--- src/rtl/fixed_latency_arbiter.sv ---
// fixed_latency_arbiter: round-robin sharing of one fixed-latency unit with credit-protected per-requester result buffers
module fixed_latency_arbiter #(
  parameter int NUM_REQ   = 4,
  parameter int DIN_W     = 16,
  parameter int DOUT_W    = 16,
  parameter int LATENCY   = 3,
  parameter int BUF_DEPTH = 4
) (
  input  logic                      clk,
  input  logic                      rst,
  input  logic [NUM_REQ*DIN_W-1:0]  din_data,
  input  logic [NUM_REQ-1:0]        din_valid,
  output logic [NUM_REQ-1:0]        din_ready,
  output logic [DIN_W-1:0]          unit_din_data,
  output logic                      unit_din_valid,
  input  logic [DOUT_W-1:0]         unit_dout_data,
  output logic [NUM_REQ*DOUT_W-1:0] dout_data,
  output logic [NUM_REQ-1:0]        dout_valid,
  input  logic [NUM_REQ-1:0]        dout_ready
);
  localparam int PW = $clog2(BUF_DEPTH);
  localparam int CW = PW + 1;
  localparam int IW = $clog2(NUM_REQ);
  logic [CW-1:0]     credit [NUM_REQ];
  logic [IW-1:0]     rr_ptr, gidx;
  logic [NUM_REQ-1:0] grant, push, pop;
  logic [LATENCY-1:0] tag_v;
  logic [IW-1:0]     tag_i [LATENCY];
  logic [PW:0]       wp [NUM_REQ];
  logic [PW:0]       rp [NUM_REQ];
  logic [DOUT_W-1:0] mem [NUM_REQ][BUF_DEPTH];

  function automatic logic [IW-1:0] wrap(input int v);
    return IW'(v % NUM_REQ);
  endfunction

  // Round-robin: scan offsets from the far end so the nearest eligible index to rr_ptr wins
  always_comb begin
    grant = '0;
    gidx  = '0;
    for (int k = NUM_REQ - 1; k >= 0; k--)
      if (!rst && din_valid[wrap(int'(rr_ptr) + k)] && credit[wrap(int'(rr_ptr) + k)] != '0) begin
        grant = '0;
        grant[wrap(int'(rr_ptr) + k)] = 1'b1;
        gidx = wrap(int'(rr_ptr) + k);
      end
  end

  assign din_ready      = grant;
  assign unit_din_valid = |grant;
  assign unit_din_data  = |grant ? din_data[int'(gidx)*DIN_W +: DIN_W] : '0;

  // Pointer advances past the winner so it becomes lowest priority next cycle
  always_ff @(posedge clk)
    if (rst) rr_ptr <= '0;
    else if (|grant) rr_ptr <= wrap(int'(gidx) + 1);

  // Tag pipeline mirrors the unit so each result knows its owner
  always_ff @(posedge clk) begin
    tag_v[0] <= rst ? 1'b0 : |grant;
    tag_i[0] <= gidx;
    for (int k = 1; k < LATENCY; k++) begin
      tag_v[k] <= rst ? 1'b0 : tag_v[k-1];
      tag_i[k] <= tag_i[k-1];
    end
  end

  // Buffer status and head data per requester
  always_comb begin
    push = '0;
    pop  = '0;
    dout_valid = '0;
    dout_data  = '0;
    for (int i = 0; i < NUM_REQ; i++) begin
      dout_valid[i] = wp[i] != rp[i];
      pop[i]  = dout_valid[i] & dout_ready[i];
      push[i] = tag_v[LATENCY-1] && tag_i[LATENCY-1] == IW'(i);
      dout_data[i*DOUT_W +: DOUT_W] = mem[i][rp[i][PW-1:0]];
    end
  end

  // Pointers and credits; credits reserve a slot at grant so pushes never overflow
  always_ff @(posedge clk)
    for (int i = 0; i < NUM_REQ; i++)
      if (rst) begin
        wp[i]     <= '0;
        rp[i]     <= '0;
        credit[i] <= CW'(BUF_DEPTH);
      end else begin
        wp[i]     <= wp[i] + (PW+1)'(push[i]);
        rp[i]     <= rp[i] + (PW+1)'(pop[i]);
        credit[i] <= credit[i] - CW'(grant[i]) + CW'(pop[i]);
      end

  // Result storage
  always_ff @(posedge clk)
    for (int i = 0; i < NUM_REQ; i++)
      if (push[i]) mem[i][wp[i][PW-1:0]] <= unit_dout_data;
endmodule

--- config.mk ---
export PLATFORM = ihp-sg13g2
export DESIGN_NAME = fixed_latency_arbiter
export DESIGN_NICKNAME = d
export VERILOG_FILES = /design/src/rtl/fixed_latency_arbiter.sv
export SDC_FILE = /design/constraint.sdc
export NUM_CORES = 1
export LEC_CHECK = 0
export CAP_MARGIN = 5
export CORE_MARGIN = 35
export CORE_UTILIZATION = 60
export CTS_CLUSTER_DIAMETER = 100
export CTS_CLUSTER_SIZE = 6
export DETAILED_ROUTE_END_ITERATION = 10
export DONT_BUFFER_PORTS = 1
export HOLD_SLACK_MARGIN = 0.06
export PLACE_DENSITY = 0.9
export SLEW_MARGIN = 20
export SYNTH_ARGS = -nofsm -noshare
export SYNTH_HDL_FRONTEND = slang
export SYNTH_SLANG_ARGS = --single-unit
--- constraint.sdc ---
create_clock -name clk -period 1.7 [get_ports clk]
set_input_delay 0.17 -clock clk [delete_from_list [all_inputs] [get_ports clk]]
set_output_delay 0.17 -clock clk [all_outputs]
set_load 0.05 [all_outputs]
# ---- After elaboration in Yosys (flattened, before gate mapping)
# Memory sizes are Yosys's and may differ from the RTL's. A register that Yosys moved wholly into a read port is not among the register bits.
# Cells that the tools add are included.
dict set report word_totals {
  input_bits 90
  mem_count 5
  elab_cells 188
  mem_bits_rw 298
  out_inout_bits 89
  register_bits 5
}
# name words word_bits read_ports rd_ports_with_merged_regs wr line
set memory_table {}
lappend memory_table {mem 4 64 4 0 1 31} ;# logic [DOUT_W-1:0] mem [NUM_REQ][BUF_DEPTH];
lappend memory_table {credit 4 3 8 1 4 24} ;# logic [CW-1:0] credit [NUM_REQ];
lappend memory_table {rp 4 3 4 0 4 30} ;# logic [PW:0] rp [NUM_REQ];
lappend memory_table {wp 4 3 4 0 4 29} ;# logic [PW:0] wp [NUM_REQ];
lappend memory_table {tag_i 3 2 3 0 3 28} ;# logic [IW-1:0] tag_i [LATENCY];
dict set report classes {
  bitwise 24
  reduce_logical 30
  order_cmp 20
  muxes 79
  eq_ne 7
  shifts 1
  addsub 20
}
# cell n
set ops {}
lappend ops {{2-to-1 mux 64 bit} 10}
lappend ops {{2-to-1 mux 16 bit} 13}
lappend ops {{OR reduction 64 bit} 3}
lappend ops {{binary-select mux 16 bit (select 2 bit)} 4}
lappend ops {{demux 16 bit (select 2 bit)} 4}
lappend ops {{variable part select 64 x 7 -> 16 bit} 1}
lappend ops {{adder 3 x 1 -> 3 bit} 12}
lappend ops {{2-to-1 mux 3 bit} 12}
lappend ops {{greater-or-equal comparator 3 bit, second input constant} 8}
lappend ops {{NOT 2 -> 3 bit} 8}
lappend ops {{logical AND 1 bit} 20}
lappend ops {{2-to-1 mux 2 bit} 9}
lappend ops {{2-to-1 mux 4 bit} 4}
lappend ops {{2-to-1 mux 1 bit} 15}
lappend ops {{less-than comparator 2 x 3 -> 1 bit, second input constant} 4}
lappend ops {{less-than comparator 3 x 1 -> 1 bit, second input constant} 4}
lappend ops {{!= test 3 bit} 4}
lappend ops {{OR 1 bit} 12}
lappend ops {{nonzero test 3 bit} 4}
lappend ops {{subtractor 3 x 1 -> 3 bit} 4}
lappend ops {{binary-select mux 1 bit (select 2 bit)} 4}
lappend ops {{demux 1 bit (select 2 bit)} 4}
lappend ops {{greater-or-equal comparator 2 x 1 -> 1 bit, second input constant} 4}
lappend ops {{adder 2 x 1 -> 2 bit, second input constant} 2}
lappend ops {{other kinds (7)} 12}

# ---- Depth between registers and ports, before layout
# Gate-level depths: netlist of run 1.
dict set report logic_depth {
  ltp_word 12
  depth_mapped 12
  ltp_nobuf 8
}

# ---- Worst setup path before layout of run 1
# OpenSTA, ideal clock, no wires.
dict set report synth_timing {
  path_kind {register to register}
  from {memory credit[3][1] in the netlist's numbering}
  to {memory credit[2][0] in the netlist's numbering}
  arrival_time_ns 1.577
  setup_slack_ns -0.001
  n_path_buf 2
  period_less_slack_ns 1.701
  required_ns 1.576
  stages_incl_launch_ff 10
  setup_time_ns 0.124
  path_cell_list {dfrbpq_1 > or3_1 > buf_2 > mux4_1 > nand2_2 > mux2_1 > buf_1 > nor2_1 > xnor2_1 > nor2_1}
}
# item line
set synth_rtl {}
lappend synth_rtl {{from (decl)} 24}

==> results of run 1 <==
[per-stage QoR]
step	setup TNS, ns	area, µm²	cells	hold slack [ns]
after floorplan	0	28900	1381	0.184
after global placement	-0.0132	29500	1407	0.185
after detailed placement	-1.27	29500	1407	0.184
after CTS	-7.31	33300	1540	0.0730
after global routing	-13.66	33900	1591	0.0620
final	-9.34	33900	1591	0.0567
[cells in the final DEF (no fill, tap or decap), types with 17 or more instances in the layout]
master / n
sg13g2_mux2_1: 290
sg13g2_buf_8: 53
sg13g2_xnor2_1: 28
sg13g2_buf_16: 57
sg13g2_a21o_1: 18
sg13g2_o21ai_1: 20
sg13g2_dfrbpq_1: 301
sg13g2_nand3b_1: 17
sg13g2_dlygate4sd3_1: 43
sg13g2_buf_1: 130
sg13g2_nor2_1: 44
sg13g2_nand3_1: 19
sg13g2_tiehi: 305
sg13g2_a21oi_1: 19
sg13g2_mux4_1: 65
sg13g2_nand2_1: 26
sg13g2_buf_2: 41
[cell families after synthesis]
| logic type | count (synthesis) | synth area share |
|---|---|---|
| XOR/XNOR | 44 | 0.0239 |
| AND/OR/NAND/NOR | 170 | 0.0585 |
| buffers and inverters | 132 | 0.0408 |
| other | 1 | 0.000271 |
| flip-flops | 305 | 0.559 |
| multiplexers | 357 | 0.291 |
| AO/OA/AOI/OAI | 68 | 0.0268 |
[worst max-delay path: stages (launching register included)]
cell	delay, ns
sg13g2_dfrbpq_1	0.17
sg13g2_or3_1	0.19
sg13g2_buf_2	0.10
sg13g2_and4_1	0.10
sg13g2_nor4_2	0.19
sg13g2_a221oi_1	0.16
sg13g2_buf_2	0.13
sg13g2_buf_8	0.09
sg13g2_buf_8	0.07
sg13g2_o21ai_1	0.12
sg13g2_a21oi_1	0.11
sg13g2_a21o_1	0.14
sg13g2_buf_8	0.10
[worst max-delay path by stage]
stage                                    endpoint  cells after the start                    start  slack (ns)
final                            unit_din_data[3]                     12  credit[0][1]$_SDFF_PP0_       -0.48
after global routing             unit_din_data[5]                     12  credit[0][1]$_SDFF_PP0_       -0.60
after CTS                       unit_din_data[14]                     12  credit[0][0]$_SDFF_PP0_       -0.42
after floorplan           credit[0][1]$_SDFF_PP0_                     10  credit[3][1]$_SDFF_PP0_       0.003
after global placement           unit_din_data[1]                     11  credit[1][1]$_SDFF_PP0_      -0.007
after detailed placement        unit_din_data[15]                     12  credit[1][0]$_SDFF_PP0_       -0.11
[power groups by stage]
stage / combinational, µW / sequential (µW) / clock (µW)
after floorplan: 4960 / 11600 / 0
after CTS: 6960 / 11700 / 7520
after global routing: 7750 / 11800 / 7790
after global placement: 6360 / 11700 / 0
final: 7380 / 11800 / 7530
after detailed placement: 6480 / 11800 / 0
[flip-flops by register name, summed over array words and instances (netlist names), named ones only]
signal and flops:
mem 256, credit 12, rp 12, wp 12, tag_i 6, tag_v 3, rr_ptr 2
[metal layers]
layer,GRT usage,share of wire,vias to the layer above
Metal5,0,0,-
Metal4,0.000955,0.030,0
Metal3,0.135,0.42,269
Metal2,0.219,0.55,4704
Metal1,-,-,4865
[layout make-up]
type / instances / area, µm² / share of cell area
flip-flops and latches: 305 / 14900 / 0.441
multi-input cells: 639 / 10700 / 0.316
repair buffers: 264 / 3160 / 0.0933
clock buffers: 66 / 2780 / 0.0819
tie cells: 305 / 2210 / 0.0653
inverters: 11 / 68.9 / 0.00203
clock inverters: 1 / 10.9 / 0.000321
[repair_timing]
item,CTS,global route
hold buffers,43,0
resized for setup,32,38
setup buffers,23,26
gates cloned,0,0
endpoints found under the setup margin,43,57
pin swaps,33,30
hold endpoints to repair,293,0
==> flow_summary_export.csv, run 1 <==
group,metric,value,unit
global_route,grt_start_max_net_pins,36,
setup_path,crit-reg2reg-capture,"credit[1][1]$_SDFF_PP0_",
floorplan,tapCellCount,0,
synthesis,most_common_cell_in_the_netlist,"sg13g2_dfrbpq_1",
worst_hold_path,worstHoldPathType,"primary input to register",
pwr,power.internal,19900,µW
drt,route.metal4.wl,1700,µm
worst_hold_path,hold-path-cell-count,2,
sta,tightest_slew_margin_relative_to_the_limit,0.805,
clocking,tritoncts.num_buffers,61,
worst_hold_path,hold-path-endpoint,"credit[1][2]$_SDFF_PP1_",
cells_and_area,post_route_cells_drive_above_1_share,0.114,
clocking,clkTransAtPathRegs,0.02,ns
cells_and_area,areaGrowthSynthToFinish,26.8,%
setup_path,r2r_slack,-0.20,ns
synthesis,fraction_of_post_synthesis_cell_area_in_the_top_cell_type_by_area,0.559,
cells_and_area,num-fill-cells,1453,
sta,min_tclk_post_route,2.18,ns
drt,route.detailed.wl_per_inst,35.9,µm
setup_path,endpoint_kind,"output port",
setup_path,criticalPathCategory,"register to output port",
sta,total_count_of_hold_check_failures_in_the_final_report,0,
synthesis,yosysTopAreaCell,"sg13g2_dfrbpq_1",
floorplan,design.core.area,43800,µm²
sta,setup_violations,35,
floorplan,boundaryPins,179,
pwr,overall_power,26700,µW
clocking,cts_num_sinks,305,
placement,finalWeightedCongestion,0.606,
floorplan,initial_standard_cell_utilization_of_the_core,0.610,
floorplan,fp.dieH,281,µm
synthesis,synth_common_cells,"305 x sg13g2_dfrbpq_1, 292 x sg13g2_mux2_1, 92 x sg13g2_buf_1, 65 x sg13g2_mux4_1, 45 x sg13g2_nor2_1",
sta,number_of_max_fanout_violations_in_the_final_report,0,
pwr,power.net_switching,6740,µW
floorplan,die-area,79000,µm²
synthesis,synth-warning-count,2,
global_route,grt_antenna_before_repair,0,
pwr,power.static_leakage,0.933,µW
synthesis,synth_seq_cells,305,
drt,wl_metal2,31600,µm
pwr,power_frac_seq,0.441,
clocking,cts_htree_levels,3,
pwr,switching_share,0.253,
run,timing.max_cap.violations,0,
pwr,power_frac_comb,0.277,
placement,sum_of_net_half_perimeters_after_detailed_placement,38100,µm
synthesis,synth.top_cells.by_area,"sg13g2_dfrbpq_1 56%, sg13g2_mux2_1 20%, sg13g2_mux4_1 9.3%, sg13g2_buf_1 2.5%, sg13g2_xnor2_1 1.5%",
drt,wl_metal3,23900,µm
synthesis,synthesis.area,26700,µm²
synthesis,cell_count_after_synthesis,1077,
setup_path,crit_arrival,2.01,ns
setup_path,crit-reg2reg-launch,"credit[2][1]$_SDFF_PP0_",
clocking,max-clock-path-buffers,3,
pwr,clockPowerShare,0.282,
clocking,cts_root_buf,"sg13g2_buf_8",
setup_path,crit_required,1.53,ns
sta,rsz0062_at_grt,"yes",
global_route,vias_in_the_first_global_route,10300,
synthesis,synth_ff_type,"sg13g2_dfrbpq_1",
status,outcome,"finished with violations",
synthesis,syn_area_per_cell,24.8,µm²
clocking,cts_tree,"built",
cells_and_area,fin_util,0.774,
floorplan,row_count,55,
setup_path,worstSetupStartpointType,"register",
cells_and_area,nets,1677,
drt,final_antenna_net_count,0,
sta,post-route-worst-setup-slack,-0.476,ns
sta,layout_worst_path_cycle_share,1.28,
drt,vias,9838,
global_route,groute.usage.overall,0.0867,
drt,firstDrtPassIters,4,
sta,final_slew_violations,0,
status,violations,"setup timing",
setup_path,reg2regPathDepth,13,
cells_and_area,antenna-diode-count,0,
setup_path,crit_fanout,6,
global_route,grt_overflow_total,0,
drt,average_vias_per_placed_instance,6.18,
worst_hold_path,min_from,"rst",
global_route,grt_first_pass_wirelength,80200,µm
drt,totalWireLength,57200,µm
sta,worst_max_slew_pin_slew,0.489,ns
placement,count_of_input_and_output_buffers,0,
sta,clock_skew,0.00932,ns
synthesis,yosys.cell_types.count,38,
placement,placement.setup.worst_slack,-0.113,ns
pwr,cellPowerDensity,787,nW/µm²
pwr,power.ir.vdd_worst,0.0103,V
synthesis,seq_area_frac_synth,0.559,
drt,detailedRoute.firstIterationViolations,622,
clocking,clkLatencyLatePin,0.33,ns
sta,max_freq,0.460,GHz
drt,route.detailed.drc,0,
floorplan,die_width,281,µm
No activity file was read; power rests on OpenSTA's default activity.
==> run 2: changes to the inputs <==
--- a/config.mk
+++ b/config.mk
@@ -18,3 +18,4 @@
 export SYNTH_ARGS = -nofsm -noshare
 export SYNTH_HDL_FRONTEND = slang
 export SYNTH_SLANG_ARGS = --single-unit
+export TNS_END_PERCENT = 1
==> run 2 against run 1 <==
The flow still finishes with violations (setup timing). Sequential share of layout area increased by 0.20 points. Sequential power about the same. First-iteration DRC count increased by 4.0%. Wire length decreased by 0.98%. Die area unchanged. Clock power about the same.
==> flow_summary_export.csv, run 2 (synthesis gave the netlist of run 1 again) <==
group,metric,value,unit
drt,vias,9783,
sta,total_count_of_hold_check_failures_in_the_final_report,0,
floorplan,tapCellCount,0,
cells_and_area,fin_util,0.770,
sta,number_of_max_fanout_violations_in_the_final_report,0,
global_route,grt_antenna_before_repair,0,
floorplan,die_width,281,µm
placement,sum_of_net_half_perimeters_after_detailed_placement,38100,µm
cells_and_area,post_route_cells_drive_above_1_share,0.109,
setup_path,cp.buffers_inverters,5,
clocking,cts_root_buf,"sg13g2_buf_8",
clocking,clkTransAtPathRegs,0.03,ns
global_route,vias_in_the_first_global_route,10200,
cells_and_area,num-fill-cells,1467,
floorplan,design.core.area,43800,µm²
drt,firstDrtPassIters,5,
placement,placement.setup.worst_slack,-0.113,ns
drt,average_vias_per_placed_instance,6.19,
drt,route.detailed.wl_per_inst,35.8,µm
setup_path,criticalPathCategory,"register to output port",
sta,final_slew_violations,0,
placement,count_of_input_and_output_buffers,0,
floorplan,initial_standard_cell_utilization_of_the_core,0.610,
drt,route.detailed.drc,0,
setup_path,reg2regPathDepth,11,
clocking,clkLatencyLatePin,0.33,ns
sta,rsz0062_at_grt,"yes",
clocking,cts_htree_levels,3,
setup_path,crit_required,1.53,ns
sta,post-route-worst-setup-slack,-0.456,ns
sta,fin_hold_ws,0.0806,ns
cells_and_area,multiInputGateArea,10700,µm²
floorplan,fp.dieH,281,µm
pwr,power.ir.vdd_worst,0.0104,V
setup_path,r2r_slack,-0.11,ns
setup_path,endpoint_kind,"output port",
pwr,power.static_leakage,0.939,µW
clocking,cts_num_sinks,305,
setup_path,crit-reg2reg-capture,"credit[0][1]$_SDFF_PP0_",
drt,final_antenna_net_count,0,
setup_path,worstSetupStartpoint,"credit[0][1]$_SDFF_PP0_",
clocking,tritoncts.num_buffers,61,
sta,min_tclk_post_route,2.16,ns
cells_and_area,antenna-diode-count,0,
setup_path,critPathSlowestCell,"sg13g2_nor4_2",
cells_and_area,most_frequent_standard_cell_in_the_layout_excluding_fill_and_tap_cells,"sg13g2_tiehi",
global_route,grt_start_max_net_pins,37,
drt,totalWireLength,56600,µm
cells_and_area,regArea,14900,µm²
drt,detailedRoute.firstIterationViolations,647,
setup_path,setup.worst_path.end,"unit_din_data[2]",
setup_path,critPathMostFrequentCell,"sg13g2_buf_8",
status,violations,"setup timing",
sta,worst_max_slew_pin_slew,0.489,ns
floorplan,boundaryPins,179,
sta,max_freq,0.464,GHz
cells_and_area,areaGrowthSynthToFinish,26.2,%
placement,finalWeightedCongestion,0.606,
pwr,overall_power,26500,µW
global_route,grt_first_pass_wirelength,79900,µm
clocking,max-clock-path-buffers,3,
sta,layout_worst_path_cycle_share,1.27,
cells_and_area,nets,1666,
floorplan,row_count,55,
global_route,grt_overflow_total,0,
clocking,cts_tree,"built",
worst_hold_path,worstHoldPathType,"primary input to register",
cells_and_area,largest_register_ffs,256,
setup_path,crit-reg2reg-launch,"credit[1][2]$_SDFF_PP1_",
sta,setup_violations,27,
status,outcome,"finished with violations",
global_route,groute.usage.overall,0.0864,
sta,clock_skew,0.00993,ns
setup_path,worstSetupStartpointType,"register",
setup_path,crit_arrival,1.99,ns
setup_path,crit_chain,"or3_1 -> buf_2 -> and4_1 -> nor4_2 -> a221oi_1 -> buf_1 -> nor2_2 -> buf_8 -> buf_8 -> mux2_1 -> a21o_1 -> buf_8",
setup_path,crit_fanout,5,
pwr,cellPowerDensity,784,nW/µm²
setup_path,top_family_by_delay_on_critical_path,"simple AND/OR/NAND/NOR gates",
sta,tightest_slew_margin_relative_to_the_limit,0.805,
floorplan,die-area,79000,µm²
setup_path,path_depth,12,
cells_and_area,mostFrequentLayoutCells,"305 x sg13g2_tiehi, 301 x sg13g2_dfrbpq_1, 291 x sg13g2_mux2_1",
setup_path,cp_slowest_stage_delay,0.19,ns
run,timing.max_cap.violations,0,
-- run 2: cell count changes in the layout (fill, tap and decap cells not counted), moves of 2 or more --
| cell | delta |
|---|---|
| sg13g2_buf_1 | -3 |
| sg13g2_buf_4 | +2 |
| sg13g2_buf_2 | -6 |
| sg13g2_a21oi_2 | +2 |
| sg13g2_dlygate4sd3_1 | +3 |
| sg13g2_a21oi_1 | -2 |
| sg13g2_buf_8 | -7 |
-- run 2: worst min-delay path by stage --
stage | startpoint | endpoint | slack (ns) | cells after the start
2_1_floorplan | tag_i[0][0]$_DFF_P_ | tag_i[0][2]$_DFF_P_ | 0.18 | 0
3_3_place_gp | tag_i[0][1]$_DFF_P_ | tag_i[0][3]$_DFF_P_ | 0.19 | 0
3_5_place_dp | tag_i[0][3]$_DFF_P_ | tag_i[0][5]$_DFF_P_ | 0.18 | 0
4_1_cts | rst | credit[1][2]$_SDFF_PP1_ | 0.09 | 2
5_1_grt | rst | credit[3][2]$_SDFF_PP1_ | 0.08 | 3
6_report | rst | credit[3][2]$_SDFF_PP1_ | 0.08 | 3
-- run 2: layout make-up --
cell class                      count  area share
Clock buffer                       66      0.0823
Clock inverter                      1    0.000323
Inverter                           11     0.00199
Multi-Input combinational cell    639       0.318
Sequential cell                   305       0.443
Tie cell                          305      0.0656
Timing Repair Buffer              253      0.0889
-- run 2: what timing repair did --
item / CTS / global route
hold buffers: 45 / 1
setup buffers: 11 / 14
endpoints found under the hold margin: 293 / 1
resized for setup: 25 / 27
setup endpoints to repair: 43 / 55
pin swaps: 23 / 24
-- run 2: metrics by stage --
step	instances	cell area, µm²	TNS, ns
finish	1580	33700	-8.70
global route	1580	33700	-11.94
CTS	1530	33200	-7.52
detailed placement	1407	29500	-1.27
global placement	1407	29500	-0.0132
floorplan	1381	28900	0
-- run 2: tightest hold or removal path, cell delays in order --
cell            delay [ns]
sg13g2_inv_2          0.04
sg13g2_nand2_1        0.04
sg13g2_mux2_1         0.09
-- run 2: routing by layer --
metal   track usage  wire length, µm
Metal2        0.218            30800
Metal3        0.135            23900
Metal4     0.000955             1780
Metal5            0               61
-- run 2: power breakdown --
group / internal (µW) / total, µW / switching [µW]
clock network: 5180 / 7520 / 2340
registers: 11300 / 11800 / 456
logic: 3290 / 7190 / 3890
total: 19800 / 26500 / 6690
